## src/rtl/core_if_fetch_if.sv

```systemverilog
// Fetch-unit bundle: commit redirect, instruction-memory request/response, IFU delivery.
// master = fetch unit; slave = memory, commit and IFU side.
interface core_if_fetch_if #(
    parameter int PC_WIDTH   = 32,
    parameter int INST_WIDTH = 32
);
    logic                  i_pipe_flush_req;
    logic [PC_WIDTH-1:0]   i_flush_pc;
    logic                  o_req_valid;
    logic                  i_req_ready;
    logic [PC_WIDTH-1:0]   o_req_addr;
    logic                  i_rsp_valid;
    logic [INST_WIDTH-1:0] i_rsp_data;
    logic                  i_rsp_err;
    logic                  o_valid;
    logic                  i_ready;
    logic [INST_WIDTH-1:0] o_inst;
    logic [PC_WIDTH-1:0]   o_pc;
    logic                  o_err;

    modport master (
        input  i_pipe_flush_req, i_flush_pc, i_req_ready,
        input  i_rsp_valid, i_rsp_data, i_rsp_err, i_ready,
        output o_req_valid, o_req_addr, o_valid, o_inst, o_pc, o_err
    );

    modport slave (
        output i_pipe_flush_req, i_flush_pc, i_req_ready,
        output i_rsp_valid, i_rsp_data, i_rsp_err, i_ready,
        input  o_req_valid, o_req_addr, o_valid, o_inst, o_pc, o_err
    );
endinterface

```

## src/rtl/core_if_fetch.sv

```systemverilog
// Fetch front end: issues word fetches (<=2 in flight), queues responses; request to o_valid in 2 cycles.
// Backpressure: a request is offered only when in-flight plus buffered, minus this cycle's pop, is below 2.
module fifo #(
    parameter int WIDTH = 8,
    parameter int DEPTH = 2
) (
    input  logic                         clk,
    input  logic                         rst_n,
    input  logic                         clr,
    input  logic                         wr_vld,
    input  logic [WIDTH-1:0]             wr_dat,
    input  logic                         rd_vld,
    output logic [WIDTH-1:0]             rd_dat,
    output logic [$clog2(DEPTH+1)-1:0]   cnt
);
    localparam int AW = (DEPTH > 1) ? $clog2(DEPTH) : 1;
    localparam int CW = $clog2(DEPTH + 1);

    logic [WIDTH-1:0] mem_q [DEPTH];
    logic [WIDTH-1:0] mem_d [DEPTH];
    logic [AW-1:0]    wr_ptr_q, wr_ptr_d, rd_ptr_q, rd_ptr_d;
    logic [CW-1:0]    cnt_q, cnt_d;

    function automatic logic [AW-1:0] ptr_inc(input logic [AW-1:0] p);
        ptr_inc = (p == AW'(DEPTH - 1)) ? '0 : p + 1'b1;
    endfunction

    // Callers guarantee no write when full and no read when empty.
    always_comb begin
        mem_d    = mem_q;
        wr_ptr_d = wr_ptr_q;
        rd_ptr_d = rd_ptr_q;
        cnt_d    = cnt_q;
        if (clr) begin
            wr_ptr_d = '0;
            rd_ptr_d = '0;
            cnt_d    = '0;
        end else begin
            if (wr_vld) begin
                mem_d[wr_ptr_q] = wr_dat;
                wr_ptr_d        = ptr_inc(wr_ptr_q);
            end
            if (rd_vld) begin
                rd_ptr_d = ptr_inc(rd_ptr_q);
            end
            cnt_d = cnt_q + CW'(wr_vld) - CW'(rd_vld);
        end
    end

    always_ff @(posedge clk or negedge rst_n) begin
        if (!rst_n) begin
            mem_q    <= '{default: '0};
            wr_ptr_q <= '0;
            rd_ptr_q <= '0;
            cnt_q    <= '0;
        end else begin
            mem_q    <= mem_d;
            wr_ptr_q <= wr_ptr_d;
            rd_ptr_q <= rd_ptr_d;
            cnt_q    <= cnt_d;
        end
    end

    assign rd_dat = mem_q[rd_ptr_q];
    assign cnt    = cnt_q;
endmodule

module core_if_fetch #(
    parameter int                  PC_WIDTH   = 32,
    parameter int                  INST_WIDTH = 32,
    parameter logic [PC_WIDTH-1:0] RESET_PC   = 32'h8000_0000
) (
    input  logic            clk,
    input  logic            rst_n,
    core_if_fetch_if.master bus
);
    typedef struct packed {
        logic [INST_WIDTH-1:0] inst;
        logic [PC_WIDTH-1:0]   pc;
        logic                  err;
    } meta_t;

    logic [PC_WIDTH-1:0] fetch_pc_q, fetch_pc_d;
    logic [1:0]          drop_q, drop_d;
    logic [1:0]          inflight;
    logic [1:0]          cnt;
    logic [2:0]          credit_used;
    logic [PC_WIDTH-1:0] pcq_head;
    meta_t               wr_ent;
    meta_t               head;
    logic                flush, pop, req_fire, rsp_acc, rsp_keep;

    assign flush       = bus.i_pipe_flush_req;
    assign pop         = bus.o_valid & bus.i_ready;
    assign credit_used = {1'b0, inflight} + {1'b0, cnt} - {2'b00, pop};

    // i_ready reaches o_req_valid combinationally so a full pipe still fetches every cycle.
    assign bus.o_req_valid = rst_n & ~flush & (credit_used < 3'd2);
    assign bus.o_req_addr  = fetch_pc_q;

    assign req_fire = bus.o_req_valid & bus.i_req_ready;
    assign rsp_acc  = bus.i_rsp_valid & (inflight != 2'd0);
    assign rsp_keep = rsp_acc & (drop_q == 2'd0);

    // PC queue: its occupancy is the in-flight count, kept across flushes so stale
    // responses still retire their PC entry.
    fifo #(.WIDTH(PC_WIDTH), .DEPTH(2)) u_pcq (
        .clk    (clk),
        .rst_n  (rst_n),
        .clr    (1'b0),
        .wr_vld (req_fire),
        .wr_dat (fetch_pc_q),
        .rd_vld (rsp_acc),
        .rd_dat (pcq_head),
        .cnt    (inflight)
    );

    assign wr_ent = '{inst: bus.i_rsp_data, pc: pcq_head, err: bus.i_rsp_err};

    fifo #(.WIDTH($bits(meta_t)), .DEPTH(2)) u_instq (
        .clk    (clk),
        .rst_n  (rst_n),
        .clr    (flush),
        .wr_vld (rsp_keep),
        .wr_dat (wr_ent),
        .rd_vld (pop),
        .rd_dat (head),
        .cnt    (cnt)
    );

    always_comb begin
        fetch_pc_d = fetch_pc_q;
        drop_d     = drop_q;
        if (flush) begin
            fetch_pc_d = bus.i_flush_pc;
            drop_d     = inflight - {1'b0, rsp_acc};
        end else begin
            if (req_fire) begin
                fetch_pc_d = fetch_pc_q + PC_WIDTH'(4);
            end
            if (rsp_acc && (drop_q != 2'd0)) begin
                drop_d = drop_q - 2'd1;
            end
        end
    end

    always_ff @(posedge clk or negedge rst_n) begin
        if (!rst_n) begin
            fetch_pc_q <= RESET_PC;
            drop_q     <= '0;
        end else begin
            fetch_pc_q <= fetch_pc_d;
            drop_q     <= drop_d;
        end
    end

    assign bus.o_valid = (cnt != 2'd0);
    assign bus.o_inst  = head.inst;
    assign bus.o_pc    = head.pc;
    assign bus.o_err   = head.err;
endmodule
```

## src/flat_wrapper.sv

```systemverilog
// flat-port wrapper written by rule: the top's interface ports become plain ports
module core_if_fetch_flat 
#(
    parameter int                  PC_WIDTH   = 32,
    parameter int                  INST_WIDTH = 32,
    parameter logic [PC_WIDTH-1:0] RESET_PC   = 32'h8000_0000
)
  (clk, rst_n, bus_i_pipe_flush_req, bus_i_flush_pc, bus_i_req_ready, bus_i_rsp_valid, bus_i_rsp_data, bus_i_rsp_err, bus_i_ready, bus_o_req_valid, bus_o_req_addr, bus_o_valid, bus_o_inst, bus_o_pc, bus_o_err);
  core_if_fetch_if #(.PC_WIDTH(PC_WIDTH), .INST_WIDTH(INST_WIDTH)) bus_i ();
  input  logic clk;
  input  logic rst_n;
  input wire logic [$bits(bus_i.i_pipe_flush_req)-1:0] bus_i_pipe_flush_req;
  input wire logic [$bits(bus_i.i_flush_pc)-1:0] bus_i_flush_pc;
  input wire logic [$bits(bus_i.i_req_ready)-1:0] bus_i_req_ready;
  input wire logic [$bits(bus_i.i_rsp_valid)-1:0] bus_i_rsp_valid;
  input wire logic [$bits(bus_i.i_rsp_data)-1:0] bus_i_rsp_data;
  input wire logic [$bits(bus_i.i_rsp_err)-1:0] bus_i_rsp_err;
  input wire logic [$bits(bus_i.i_ready)-1:0] bus_i_ready;
  output wire logic [$bits(bus_i.o_req_valid)-1:0] bus_o_req_valid;
  output wire logic [$bits(bus_i.o_req_addr)-1:0] bus_o_req_addr;
  output wire logic [$bits(bus_i.o_valid)-1:0] bus_o_valid;
  output wire logic [$bits(bus_i.o_inst)-1:0] bus_o_inst;
  output wire logic [$bits(bus_i.o_pc)-1:0] bus_o_pc;
  output wire logic [$bits(bus_i.o_err)-1:0] bus_o_err;
  assign bus_i.i_pipe_flush_req = bus_i_pipe_flush_req;
  assign bus_i.i_flush_pc = bus_i_flush_pc;
  assign bus_i.i_req_ready = bus_i_req_ready;
  assign bus_i.i_rsp_valid = bus_i_rsp_valid;
  assign bus_i.i_rsp_data = bus_i_rsp_data;
  assign bus_i.i_rsp_err = bus_i_rsp_err;
  assign bus_i.i_ready = bus_i_ready;
  assign bus_o_req_valid = bus_i.o_req_valid;
  assign bus_o_req_addr = bus_i.o_req_addr;
  assign bus_o_valid = bus_i.o_valid;
  assign bus_o_inst = bus_i.o_inst;
  assign bus_o_pc = bus_i.o_pc;
  assign bus_o_err = bus_i.o_err;
  core_if_fetch #(.PC_WIDTH(PC_WIDTH), .INST_WIDTH(INST_WIDTH), .RESET_PC(RESET_PC)) u_core (.clk(clk), .rst_n(rst_n), .bus(bus_i));
endmodule
```

## config.mk

```make
export PLATFORM = asap7
export DESIGN_NAME = core_if_fetch_flat
export DESIGN_NICKNAME = d
export VERILOG_FILES = /design/src/rtl/core_if_fetch_if.sv /design/src/rtl/core_if_fetch.sv /design/src/flat_wrapper.sv
export SDC_FILE = /design/constraint.sdc
export NUM_CORES = 1
export LEC_CHECK = 0
export BUFFER_PORTS_ARGS = -buffer_cell BUFx3_ASAP7_75t_R
export CORE_ASPECT_RATIO = 0.6
export CORE_UTILIZATION = 25
export CORNER = BC
export CTS_CLUSTER_SIZE = 25
export DETAILED_ROUTE_END_ITERATION = 8
export HOLD_SLACK_MARGIN = 12.0
export MAX_ROUTING_LAYER = M5
export SYNTH_ARGS = -nofsm -noshare
export SYNTH_HDL_FRONTEND = slang
export SYNTH_SLANG_ARGS = --single-unit
```

## constraint.sdc

```tcl
# times in ps, capacitances in fF
create_clock -name clk -period 708 [get_ports clk]
set_clock_uncertainty 20 [all_clocks]
set_input_delay 141.6 -clock clk [delete_from_list [all_inputs] [get_ports clk]]
set_output_delay 141.6 -clock clk [all_outputs]
set_load 5 [all_outputs]
```

# [Yosys cells after proc, flatten, opt, wreduce, memory -nomap -nowiden]
# Index checks and enable logic that the tools add are counted.
[word_totals] word_cells=80 reg_bits=236 inputBits=71 out_inout_bits=99
[op_classes] n_lt_le_gt_ge=7 bitwise=11 muxes=25 n_reduce_logical=12 n_addsub=13
[op_table] cell="$mux W65" count=4
[op_table] cell="$mux W32" count=6
[op_table] cell="$bwmux W130" count=1
[op_table] cell="$demux W65 S1" count=1
[op_table] cell="$bwmux W64" count=1
[op_table] cell="$add A32 B3 Y32 const B" count=1
[op_table] cell="$demux W32 S1" count=1
[op_table] cell="$reduce_bool A2 Y1" count=7
[op_table] cell="$ge A2 B2 Y1 const B" count=4
[op_table] cell="$mux W1" count=8
[op_table] cell="$not A1 Y2" count=4
[op_table] cell="$and A1 B1 Y1" count=6
[op_table] cell="$mux W2" count=3
[op_table] cell="$sub A2 B1 Y2" count=3
[op_table] cell="$add A1 B1 Y1 const B" count=4
[op_table] cell="$add A2 B1 Y2" count=2
[op_table] cell="$lt A2 B1 Y1 const B" count=2
[op_table] cell="$add A2 B2 Y3" count=1
[op_table] cell="$logic_and A1 B1 Y1" count=3
[op_table] cell="$lt A3 B2 Y1 const B" count=1
[op_table] cell="$sub A3 B1 Y3" count=1
[op_table] cell="$logic_not A2 Y1" count=1
[op_table] cell="$reduce_and A2 Y1" count=1
[op_table] cell="$sub A2 B1 Y2 const B" count=1
[op_table] cell="$not A1 Y1" count=1

# [Depth between registers and ports, before layout]
# Gate-level depths: netlist (run 1).
[logic_depth] ltp_word=8 mapped_depth=9 mapped_depth_nobuf=6

# [Hierarchy]
# From an unflattened synthesis (run 1), not the netlist that was laid out.
[unflattened] hier_cells=1244 hier_area_um2=180.573
[modules_own_cells] module="fifo (u_core.u_instq)" cells_per_inst=656 instances=1 area_per_inst_um2=97.613 seq_area_each_um2=50.797
[modules_own_cells] module="fifo (u_core.u_pcq)" cells_per_inst=336 instances=1 area_per_inst_um2=50.476 seq_area_each_um2=25.777
[modules_own_cells] module="core_if_fetch" cells_per_inst=252 instances=1 area_per_inst_um2=32.484 seq_area_each_um2=12.889

# [Worst setup path before layout (run 1)]
# Ideal clock, no wire load.
[synth_timing] path_type="input-to-output" startpoint="input bus_i_ready" endpoint="output bus_o_req_valid" t_arrival_ps=240.9 required_time_ps=546.4 path_slack_ps=305.5 cell_stages=5 n_path_buf=1 path_cell_list="BUFx3 AND2x2 AO21x1 AO22x1 AND2x2"
[synth_between] elab_chain_len=4
[synth_rtl] element="from (decl)" line_no="flat_wrapper.sv:18" text="input wire logic [$bits(bus_i.i_ready)-1:0] bus_i_ready;"
[synth_rtl] element="$and A1 B1 Y1" line_no="core_if_fetch.sv:94" text="assign pop = bus.o_valid & bus.i_ready;"
[synth_rtl] element="$sub A3 B1 Y3" line_no="core_if_fetch.sv:95" text="assign credit_used = {1'b0, inflight} + {1'b0, cnt} - {2'b00, pop};"
[synth_rtl] element="$lt A3 B2 Y1" line_no="core_if_fetch.sv:98" text="assign bus.o_req_valid = rst_n & ~flush & (credit_used < 3'd2);"
[synth_rtl] element="$and A1 B1 Y1" line_no="core_if_fetch.sv:98"
[synth_rtl] element="to (decl)" line_no="flat_wrapper.sv:19" text="output wire logic [$bits(bus_i.o_req_valid)-1:0] bus_o_req_valid;"
# Every way passes these cells.

# [Worst setup path in the final report (run 1)]
[layout_timing] startpoint="input bus_i_pipe_flush_req" endpoint="output bus_o_req_valid"
[layout_between] elab_chain_len=3
[layout_rtl] element="from (decl)" line_no="flat_wrapper.sv:12" text="input wire logic [$bits(bus_i.i_pipe_flush_req)-1:0] bus_i_pipe_flush_req;"
[layout_rtl] element="$not A1 Y1 (no line)"
[layout_rtl] element="$and A1 B1 Y1 (2 in a row)" line_no="core_if_fetch.sv:98"
# Every way passes these cells.

==> flow_summary.json, run 1 <==
{
  "fmax_mhz": 1940,
  "io_buffers": 169,
  "setup_tns_ps": 0,
  "ios": 170,
  "start_kind": "primary input",
  "ys_warn_count": 1,
  "final_cell_mix": "236 x DFFASRHQNx1, 236 x TIEHIx1, 176 x BUFx3",
  "cp_max_fo": 41,
  "worst_pin_slew_ps": 273,
  "vias": 12300,
  "num_rows": 76,
  "fin_util_pct": 29.7,
  "routed-wl-m3_um": 1900,
  "powerDensity_nw_per_um2": 12700,
  "syn_area_um2": 177,
  "path_clk_slew_ps": 17,
  "finalCritPeriodShare_pct": 72.7,
  "setup_ws_ps": 194,
  "wl_per_cell_um": 2.30,
  "cp.arrival_ps": 353,
  "maxCapViolCount": 0,
  "syn_area_per_cell_um2": 0.141,
  "postCtsResizedCells": 0,
  "wl_m2_um": 1700,
  "drc": 0,
  "postCtsSetupRepairBufs": 0,
  "clockBufferDepth": 3,
  "r2r-end": "u_core.u_pcq.mem_q[47]$_DFFE_PN0P_",
  "drtIter0Drc": 349,
  "grt_max_degree": 119,
  "layout.nets": 1670,
  "hold_end": "u_core.u_pcq.mem_q[37]$_DFFE_PN0P_",
  "whs_path_depth": 1,
  "ir_drop_mv": 2.81,
  "die_w_um": 36.4,
  "rsz0062_at_grt": "no",
  "holdCritPathClass": "flop to flop",
  "cts-hold-fix-buffers": 0,
  "worstHoldStart": "u_core.u_pcq.mem_q[37]$_DFFE_PN0P_",
  "slew_viol_final": 0,
  "crit_path_end_kind": "primary output",
  "routed_wl_um": 4140,
  "die_area_um2": 823,
  "clk_latency_ps": 67,
  "hold_viol": 0,
  "setup_viol_count_final": 0,
  "detail_route.first_pass.iterations": 4,
  "wl_m4_um": 363,
  "ys_ff_latch": 236,
  "min_period_ps": 514,
  "area_delta_synth_final_pct": 18.0,
  "top_layer": "M5",
  "via_per_inst": 6.85,
  "slew_headroom_pct": 14.8,
  "grt_pass1_wl_um": 6310,
  "hpwl_um": 2890,
  "status": "finished clean",
  "leakage_nw": 100,
  "n_antenna_cell": 0,
  "synth_cells": 1257,
  "cts_tree": "built",
  "synth_seq_area_share_pct": 50.4,
  "grt.overflow.total": 0,
  "r2r_cells": 3,
  "timing.rr.start": "u_core.u_pcq.wr_ptr_q$_DFFE_PN0P_",
  "die_y_um": 22.6,
  "start_util_pct": 25.2,
  "r2r_slack_ps": 342,
  "numCtsBuffers": 15,
  "cts_max_level": 1,
  "ant_nets": 0,
  "gr-usage-all-layers_pct": 7.74,
  "clock-root-buffer": "BUFx8",
  "drive_gt1_share_pct": 27.7,
  "place_ws_ps": 202,
  "critPathKind": "primary input to primary output",
  "clock-sinks": 236,
  "place.gp.congestion": 0.586,
  "synth_cell_types": 31,
  "core_region_area_um2": 705,
  "cp_data_required_time_ps": 546,
  "grt_pass1_vias": 11600,
  "holdWs_ps": 19.8
}
registers in the layout (all words and copies together), names as in the netlist:
name and count:
u_core.u_pcq.cnt 2, u_core.u_pcq.rd_ptr_q 1, u_core.drop_q 2, u_core.u_pcq.wr_ptr_q 1
u_core.u_instq.mem_q 130, u_core.u_instq.wr_ptr_q 1, u_core.u_pcq.mem_q 64, u_core.u_instq.cnt 2
u_core.u_instq.rd_ptr_q 1, u_core.bus.o_req_addr 32
critical path, cell delays in order:
cell and delay, ps:
BUFx3 26, INVx1 68, AND3x1 30, AO22x1 29, AND2x2 20, BUFx3 16
synthesized netlist by cell type:
library cell,instances,share of area (%)
NOR2x1,83,4.1
OA211x2,2,0.13
BUFx4f,5,0.33
INVx1,145,3.6
OR4x1,9,0.52
TIEHIx1,1,0.025
OA31x2,1,0.12
OAI21x1,5,0.33
AOI21x1,34,2.2
AO32x1,13,0.85
AO21x1,172,8.5
AO221x1,17,1.4
AND4x1,12,0.69
OR5x1,2,0.13
AO22x1,3,0.22
AOI22x1,1,0.082
OA21x2,133,7.7
NAND2x1,135,6.7
AND2x2,76,3.7
OR2x2,8,0.39
XOR2x2,3,0.27
BUFx3,6,0.30
AO222x2,1,0.099
OR3x1,18,0.89
DFFASRHQNx1,236,50
AND5x1,2,0.13
BUFx2,83,3.4
XNOR2x2,6,0.54
NOR3x1,1,0.090
AND3x1,43,2.1
INVx2,1,0.033
stage by stage:
step	cells	area (µm²)	power [mW]
floorplan	1492	188	1.97
global route	1799	209	2.75
global placement	1773	203	2.25
finish	1799	209	2.65
detailed placement	1773	203	2.26
CTS	1799	209	2.67
per-layer routing:
layer / global-route usage [%] / up-vias
M7: - / -
M6: - / 0
M5: 1.35 / 0
M4: 2.00 / 157
M3: 11.4 / 631
M2: 14.3 / 6979
M1: - / 4553
cell type report:
cell class                 count  area (µm²)
multi-input combinational    780        74.5
clock buffer                  21        5.18
inverter                     146        6.40
tie                          236        10.3
tap                          191        5.57
fill                        3163         495
sequential                   236        89.5
timing repair buffer         184        16.5
clock inverter                 5        1.37
cell families (layout without fill, tap and decap cells):
family                    Yosys count  in the layout  synth area share (%)
and+or+nand+nor                   389            389                  19.5
other                               1            236                0.0247
DFF                               236            236                  50.4
AOI/OAI and AO/OA                 382            382                  21.6
buffers and inverters             240            356                  7.64
xor gates and xnor gates            9              9                 0.814
where the power goes:
group          leakage (nW)  internal, mW  switching [mW]
sequential             27.2         0.788           0.176
clock                  5.73         0.211           0.199
combinational          67.3         0.640           0.634
total                   100          1.64            1.01
worst max path at each step:
stage,startpoint,slack (ps),cells past startpoint,to
floorplan,bus_i_ready,305,5,bus_o_req_valid
global placement,bus_i_pipe_flush_req,204,6,bus_o_req_valid
detailed placement,bus_i_pipe_flush_req,202,6,bus_o_req_valid
CTS,bus_i_pipe_flush_req,202,6,bus_o_req_valid
global route,bus_i_pipe_flush_req,186,6,bus_o_req_valid
finish,bus_i_pipe_flush_req,194,6,bus_o_req_valid
No activity file was read; power rests on OpenSTA's default activity.
==> inputs of run 2 (changes only) <==
==> constraint.sdc (replaced) <==
# times in ps, capacitances in fF
create_clock -name clk -period 420 [get_ports clk]
set_clock_uncertainty 20 [all_clocks]
set_input_delay 84 -clock clk [delete_from_list [all_inputs] [get_ports clk]]
set_output_delay 84 -clock clk [all_outputs]
set_load 5 [all_outputs]
==> flow_summary.json, run 2 (synthesized netlist as in run 1, its figures left out) <==
{
  "grt_max_degree": 123,
  "ir_drop_mv": 5.18,
  "numCtsBuffers": 15,
  "worst_pin_slew_ps": 253,
  "wl_m2_um": 1730,
  "maxCapViolCount": 0,
  "cts_max_level": 1,
  "multi_input_area_um2": 74.5,
  "io_buffers": 169,
  "path_clk_slew_ps": 15,
  "powerDensity_nw_per_um2": 21000,
  "seq_area_um2": 89.5,
  "start_kind": "flop",
  "clk_latency_ps": 65,
  "largest_reg_flops": 130,
  "area_delta_synth_final_pct": 21.2,
  "setup_ws_ps": 59.8,
  "cp_data_required_time_ps": 316,
  "setup_tns_ps": 0,
  "sw_frac_of_total_pct": 38.0,
  "cp_max_fo": 15,
  "top_layer": "M5",
  "rsz0062_at_grt": "no",
  "routed_wl_um": 4270,
  "place_ws_ps": 63.6,
  "cpMostUsedCell": "BUFx3",
  "detail_route.first_pass.iterations": 4,
  "wl_m4_um": 405,
  "core_region_area_um2": 705,
  "leakage_nw": 106,
  "r2r_cells": 7,
  "crit_path_end_kind": "primary output",
  "nFillCells": 3220,
  "clock-sinks": 236,
  "status": "finished clean",
  "wl_per_cell_um": 2.28,
  "setup_viol_count_final": 0,
  "clock-root-buffer": "BUFx8",
  "postCtsResizedCells": 0,
  "layout.nets": 1742,
  "power.internal_mw": 2.79,
  "min_period_ps": 360,
  "slew_viol_final": 0,
  "drtIter0Drc": 313,
  "fin_cells": 1870,
  "die_y_um": 22.6,
  "seq_power_share_pct": 36.0,
  "crit_chain": "BUFx3, NAND2x1, OA21x2, BUFx3",
  "critPathMaxStageDelay_ps": 89,
  "slew_headroom_pct": 21.0,
  "power_mw": 4.50,
  "drive_gt1_share_pct": 30.7,
  "clockBufferDepth": 3,
  "grt_pass1_vias": 11800,
  "grt_pass1_wl_um": 6570,
  "top_register": "u_core.u_instq.mem_q",
  "via_per_inst": 6.86,
  "final_cell_mix": "236 x DFFASRHQNx1, 236 x TIEHIx1, 193 x BUFx3",
  "critPathKind": "flop to primary output",
  "dp_cells": 1797,
  "n_antenna_cell": 0,
  "comb_power_share_pct": 48.7,
  "die_w_um": 36.4,
  "routed-wl-m3_um": 1990,
  "crit_slowest_cell": "DFFASRHQNx1",
  "start_util_pct": 25.2,
  "ant_nets": 0,
  "drc": 0,
  "clockPowerShare_pct": 15.4,
  "postCtsSetupRepairBufs": 0,
  "fmax_mhz": 2780,
  "cp.arrival_ps": 256,
  "num_rows": 76,
  "finalCritPeriodShare_pct": 85.8,
  "vias": 12800,
  "whs_path_depth": 2,
  "total_switching_power_mw": 1.71,
  "hold_viol": 0,
  "die_area_um2": 823,
  "grt.overflow.total": 0,
  "cts_tree": "built",
  "place.gp.congestion": 0.579,
  "holdCritPathClass": "primary input to flop",
  "cts-hold-fix-buffers": 48,
  "ios": 170,
  "hpwl_um": 3040,
  "holdWs_ps": 16.4,
  "gr-usage-all-layers_pct": 8.11
}
[run 2: changes by cell type in the layout (fill, tap and decap cells not counted), sizes merged]
cell	before	now
BUF	205	276
CKINVDC	3	1
INV	148	150
[run 2: final cells by class]
class / count / share of cell area [%]
clock buffers: 20 / 2.48
clock inverters: 5 / 0.380
inverters: 146 / 2.98
multi-input cells: 780 / 34.6
flip-flops and latches: 236 / 41.6
well taps: 191 / 2.59
tie cells: 236 / 4.80
repair buffers: 256 / 10.5
[run 2: worst max-delay path: cells and delay by family, from the launching register on]
family | cells | cell delay, ps
AOI/OAI and AO/OA | 1 | 20
buffers and inverters | 2 | 60
DFF | 1 | 89
and+or+nand+nor | 1 | 11
[run 2: final timing paths]
path,end,slack (ps),from
min in group asynchronous,u_core.u_pcq.cnt[1]$_DFF_PN0_,24,rst_n
setup / recovery,bus_o_pc[5],60,u_core.u_instq.rd_ptr_q$_DFFE_PN0P_
max in group asynchronous,u_core.u_instq.mem_q[79]$_DFFE_PN0P_,160,rst_n
setup reg to reg,u_core.bus.o_req_addr[10]$_DFFE_PN0P_,90,u_core.u_pcq.cnt[0]$_DFF_PN0_
hold / removal,u_core.bus.o_req_addr[2]$_DFFE_PN0P_,16,bus_i_flush_pc[2]
hold reg to reg,u_core.u_pcq.mem_q[43]$_DFFE_PN0P_,20,u_core.u_pcq.mem_q[43]$_DFFE_PN0P_
[run 2: metal layers]
metal	vias up	global-route usage [%]
M7	-	-
M6	0	-
M5	0	1.10
M4	163	2.13
M3	719	12.1
M2	7241	15.2
M1	4696	-
[run 2: power groups by stage]
stage / clock network (mW) / logic (mW) / registers [mW]
CTS: 0.704 / 2.22 / 1.62
finish: 0.691 / 2.19 / 1.62
global route: 0.729 / 2.30 / 1.64
floorplan: 0 / 1.75 / 1.57
global placement: 0 / 2.19 / 1.64
detailed placement: 0 / 2.20 / 1.64
[run 2: metrics by stage]
step	area, µm²	util [%]
2_1_floorplan	188	-
5_1_grt	215	30.5
4_1_cts	215	30.5
3_3_place_gp	205	29.1
3_5_place_dp	205	29.1
6_report	215	30.5
==> inputs of run 3 (changes only) <==
--- a/config.mk
+++ b/config.mk
@@ -5,7 +5,10 @@
 export SDC_FILE = /design/constraint.sdc
 export NUM_CORES = 1
 export LEC_CHECK = 0
+export ABC_AREA = 1
 export BUFFER_PORTS_ARGS = -buffer_cell BUFx3_ASAP7_75t_R
+export CELL_PAD_IN_SITES_DETAIL_PLACEMENT = 1
+export CELL_PAD_IN_SITES_GLOBAL_PLACEMENT = 2
 export CORE_ASPECT_RATIO = 0.6
 export CORE_UTILIZATION = 25
 export CORNER = BC
@@ -13,6 +16,7 @@
 export DETAILED_ROUTE_END_ITERATION = 8
 export HOLD_SLACK_MARGIN = 12.0
 export MAX_ROUTING_LAYER = M5
+export PLACE_DENSITY_LB_ADDON = 0.1
 export SYNTH_ARGS = -nofsm -noshare
 export SYNTH_HDL_FRONTEND = slang
 export SYNTH_SLANG_ARGS = --single-unit
==> flow_summary.json, run 3 <==
{
  "numCtsBuffers": 15,
  "cp_max_fo": 48,
  "cp-startpoint": "u_core.u_instq.rd_ptr_q$_DFFE_PN0P_",
  "drive_gt1_share_pct": 20.2,
  "cts-hold-fix-buffers": 37,
  "timing.rr.start": "u_core.u_instq.cnt[1]$_DFF_PN0_",
  "worst_pin_slew_ps": 171,
  "whs_path_depth": 4,
  "die_area_um2": 904,
  "crit_path_end_kind": "primary output",
  "place_ws_ps": 94.0,
  "critPathKind": "flop to primary output",
  "cpMostUsedCell": "BUFx3",
  "clock-sinks": 236,
  "critPathMaxStageDelay_ps": 51,
  "gr-usage-all-layers_pct": 8.73,
  "clockBufferDepth": 3,
  "cts_tree": "built",
  "status": "finished clean",
  "die_w_um": 38.2,
  "powerDensity_nw_per_um2": 21100,
  "start_util_pct": 25.1,
  "r2r-end": "u_core.u_pcq.mem_q[37]$_DFFE_PN0P_",
  "setup_tns_ps": 0,
  "maxCapViolCount": 0,
  "worstHoldStart": "bus_i_flush_pc[7]",
  "r2r_cells": 10,
  "synth_cell_types": 30,
  "grt_max_degree": 96,
  "fmax_mhz": 2770,
  "die_y_um": 23.7,
  "syn_area_per_cell_um2": 0.140,
  "clock-root-buffer": "BUFx8",
  "via_per_inst": 6.53,
  "yosys_most_used_dff": "DFFASRHQNx1",
  "ios": 170,
  "top_register": "u_core.u_instq.mem_q",
  "core_region_area_um2": 780,
  "ant_nets": 0,
  "vias": 13100,
  "place.gp.congestion": 0.549,
  "wl_per_cell_um": 2.50,
  "postCtsSetupRepairBufs": 0,
  "routed_wl_um": 5020,
  "crit_chain": "BUFx3, AND2x2, AOI21x1, BUFx3",
  "final_common_cell": "NOR2x1",
  "finalCritPeriodShare_pct": 86.1,
  "clk_latency_ps": 67,
  "detail_route.first_pass.iterations": 3,
  "io_buffers": 169,
  "synth_seq_area_share_pct": 45.6,
  "slew_headroom_pct": 46.7,
  "setup_ws_ps": 58.4,
  "layout.nets": 1871,
  "drtIter0Drc": 204,
  "stdcell_area_um2": 232,
  "final_cell_mix": "296 x NOR2x1, 236 x DFFASRHQNx1, 236 x TIEHIx1",
  "nFillCells": 4186,
  "crit_slowest_cell": "DFFASRHQNx1",
  "cp_num_buf_inv": 2,
  "n_antenna_cell": 0,
  "async_flop_share_pct": 100,
  "drc": 0,
  "ir_drop_mv": 5.85,
  "postCtsResizedCells": 0,
  "fin_util_pct": 29.7,
  "power_mw": 4.91,
  "path_depth": 4,
  "netlist_top_cells_area": "DFFASRHQNx1 46%, NOR2x1 13%, AO21x1 9.1%, AOI21x1 7.6%, NOR3x1 5.3%",
  "ys_warn_count": 1,
  "grt.overflow.total": 0,
  "path_clk_slew_ps": 18,
  "syn_area_um2": 196,
  "largest_reg_flops": 130,
  "synth_cells": 1406,
  "grt_pass1_wl_um": 7590,
  "slew_viol_final": 0,
  "num_rows": 80,
  "hold_viol": 0,
  "place_area_um2": 224,
  "ys_ff_latch": 236,
  "cp_data_required_time_ps": 316,
  "start_kind": "flop",
  "setup_viol_count_final": 0,
  "yosys.area.top_type": "DFFASRHQNx1",
  "area_delta_synth_final_pct": 18.3,
  "min_period_ps": 362,
  "holdCritPathClass": "primary input to flop",
  "cts_max_level": 1,
  "grt_pass1_vias": 12600,
  "holdWs_ps": 17.9,
  "synth_common_cells": "296 x NOR2x1, 236 x DFFASRHQNx1, 205 x AO21x1",
  "hpwl_um": 3520,
  "r2r_slack_ps": 101,
  "dp_cells": 1947,
  "yosysMostFrequentCell": "NOR2x1",
  "path_delay_family": "flip-flops",
  "fin_cells": 2010,
  "leakage_nw": 109,
  "hold_end": "u_core.bus.o_req_addr[7]$_DFFE_PN0P_",
  "synth_top_area_share_pct": 45.6,
  "cp.arrival_ps": 258,
  "rsz0062_at_grt": "no"
}
-- run 3: cell types whose count changed after synthesis, moves of 10 or more --
cell and change:
AND3x1 -31, AO221x1 -17, OA21x2 -131, AO32x1 -12
AO21x1 +33, NOR2x1 +213, NAND2x1 -38, XOR2x2 +20
AOI21x1 +94, NOR3x1 +64, AND4x1 -10, OR3x1 -18
-- run 3: metal layers --
layer  routed length [µm]  up-vias  share of wire, %  global-route usage [%]
M1                      -     4978                 -                       -
M2                   2590     7617                51                    19.0
M3                   2060      399                41                    11.5
M4                    240      126               4.8                    1.42
M5                    142        0               2.8                    1.12
M6                      0        0                 0                       -
M7                      0        -                 0                       -
-- run 3: power by group --
part           internal, mW  switching [mW]  leakage (nW)  total [mW]
clock                 0.353           0.320          5.40       0.674
combinational          1.06            1.45          75.3        2.50
sequential             1.42           0.305          28.3        1.73
-- run 3: layout make-up --
type	count	area (µm²)	share of cell area (%)
well taps	201	5.86	2.53
clock inverters	3	0.306	0.132
repair buffers	235	21.3	9.17
tie cells	236	10.3	4.45
flip-flops and latches	236	89.5	38.6
clock buffers	23	5.37	2.31
multi-input cells	926	92.8	40.0
inverters	150	6.62	2.85
-- run 3: worst reg2reg max path, stage by stage, from the launching register on --
cell and delay, ps:
DFFASRHQNx1 65, NAND2x2 30, AOI21x1 13, INVx1 10
AOI21x1 11, NOR2x1 16, OAI21x1 16, NAND3x2 43
BUFx6f 45, NOR3x1 25, NOR2x1 11
-- run 3: cells by family (layout without fill, tap and decap cells) --
| group | after synthesis | after routing | synth area share, % |
|---|---|---|---|
| buf+inv | 243 | 411 | 7.20 |
| other cells | 1 | 236 | 0.0223 |
| xor+xnor | 24 | 24 | 1.96 |
| simple gates | 551 | 551 | 27.3 |
| flops | 236 | 236 | 45.6 |
| compound gates | 351 | 351 | 17.9 |
-- run 3: worst max path at each step --
stage | endpoint | slack, ps
after floorplan | u_core.u_instq.mem_q[95]$_DFFE_PN0P_ | 140
after global placement | u_core.u_pcq.mem_q[39]$_DFFE_PN0P_ | 93
after detailed placement | u_core.u_pcq.wr_ptr_q$_DFFE_PN0P_ | 94
after CTS | bus_o_req_valid | 52
after global routing | bus_o_pc[16] | 42
final | bus_o_pc[11] | 58
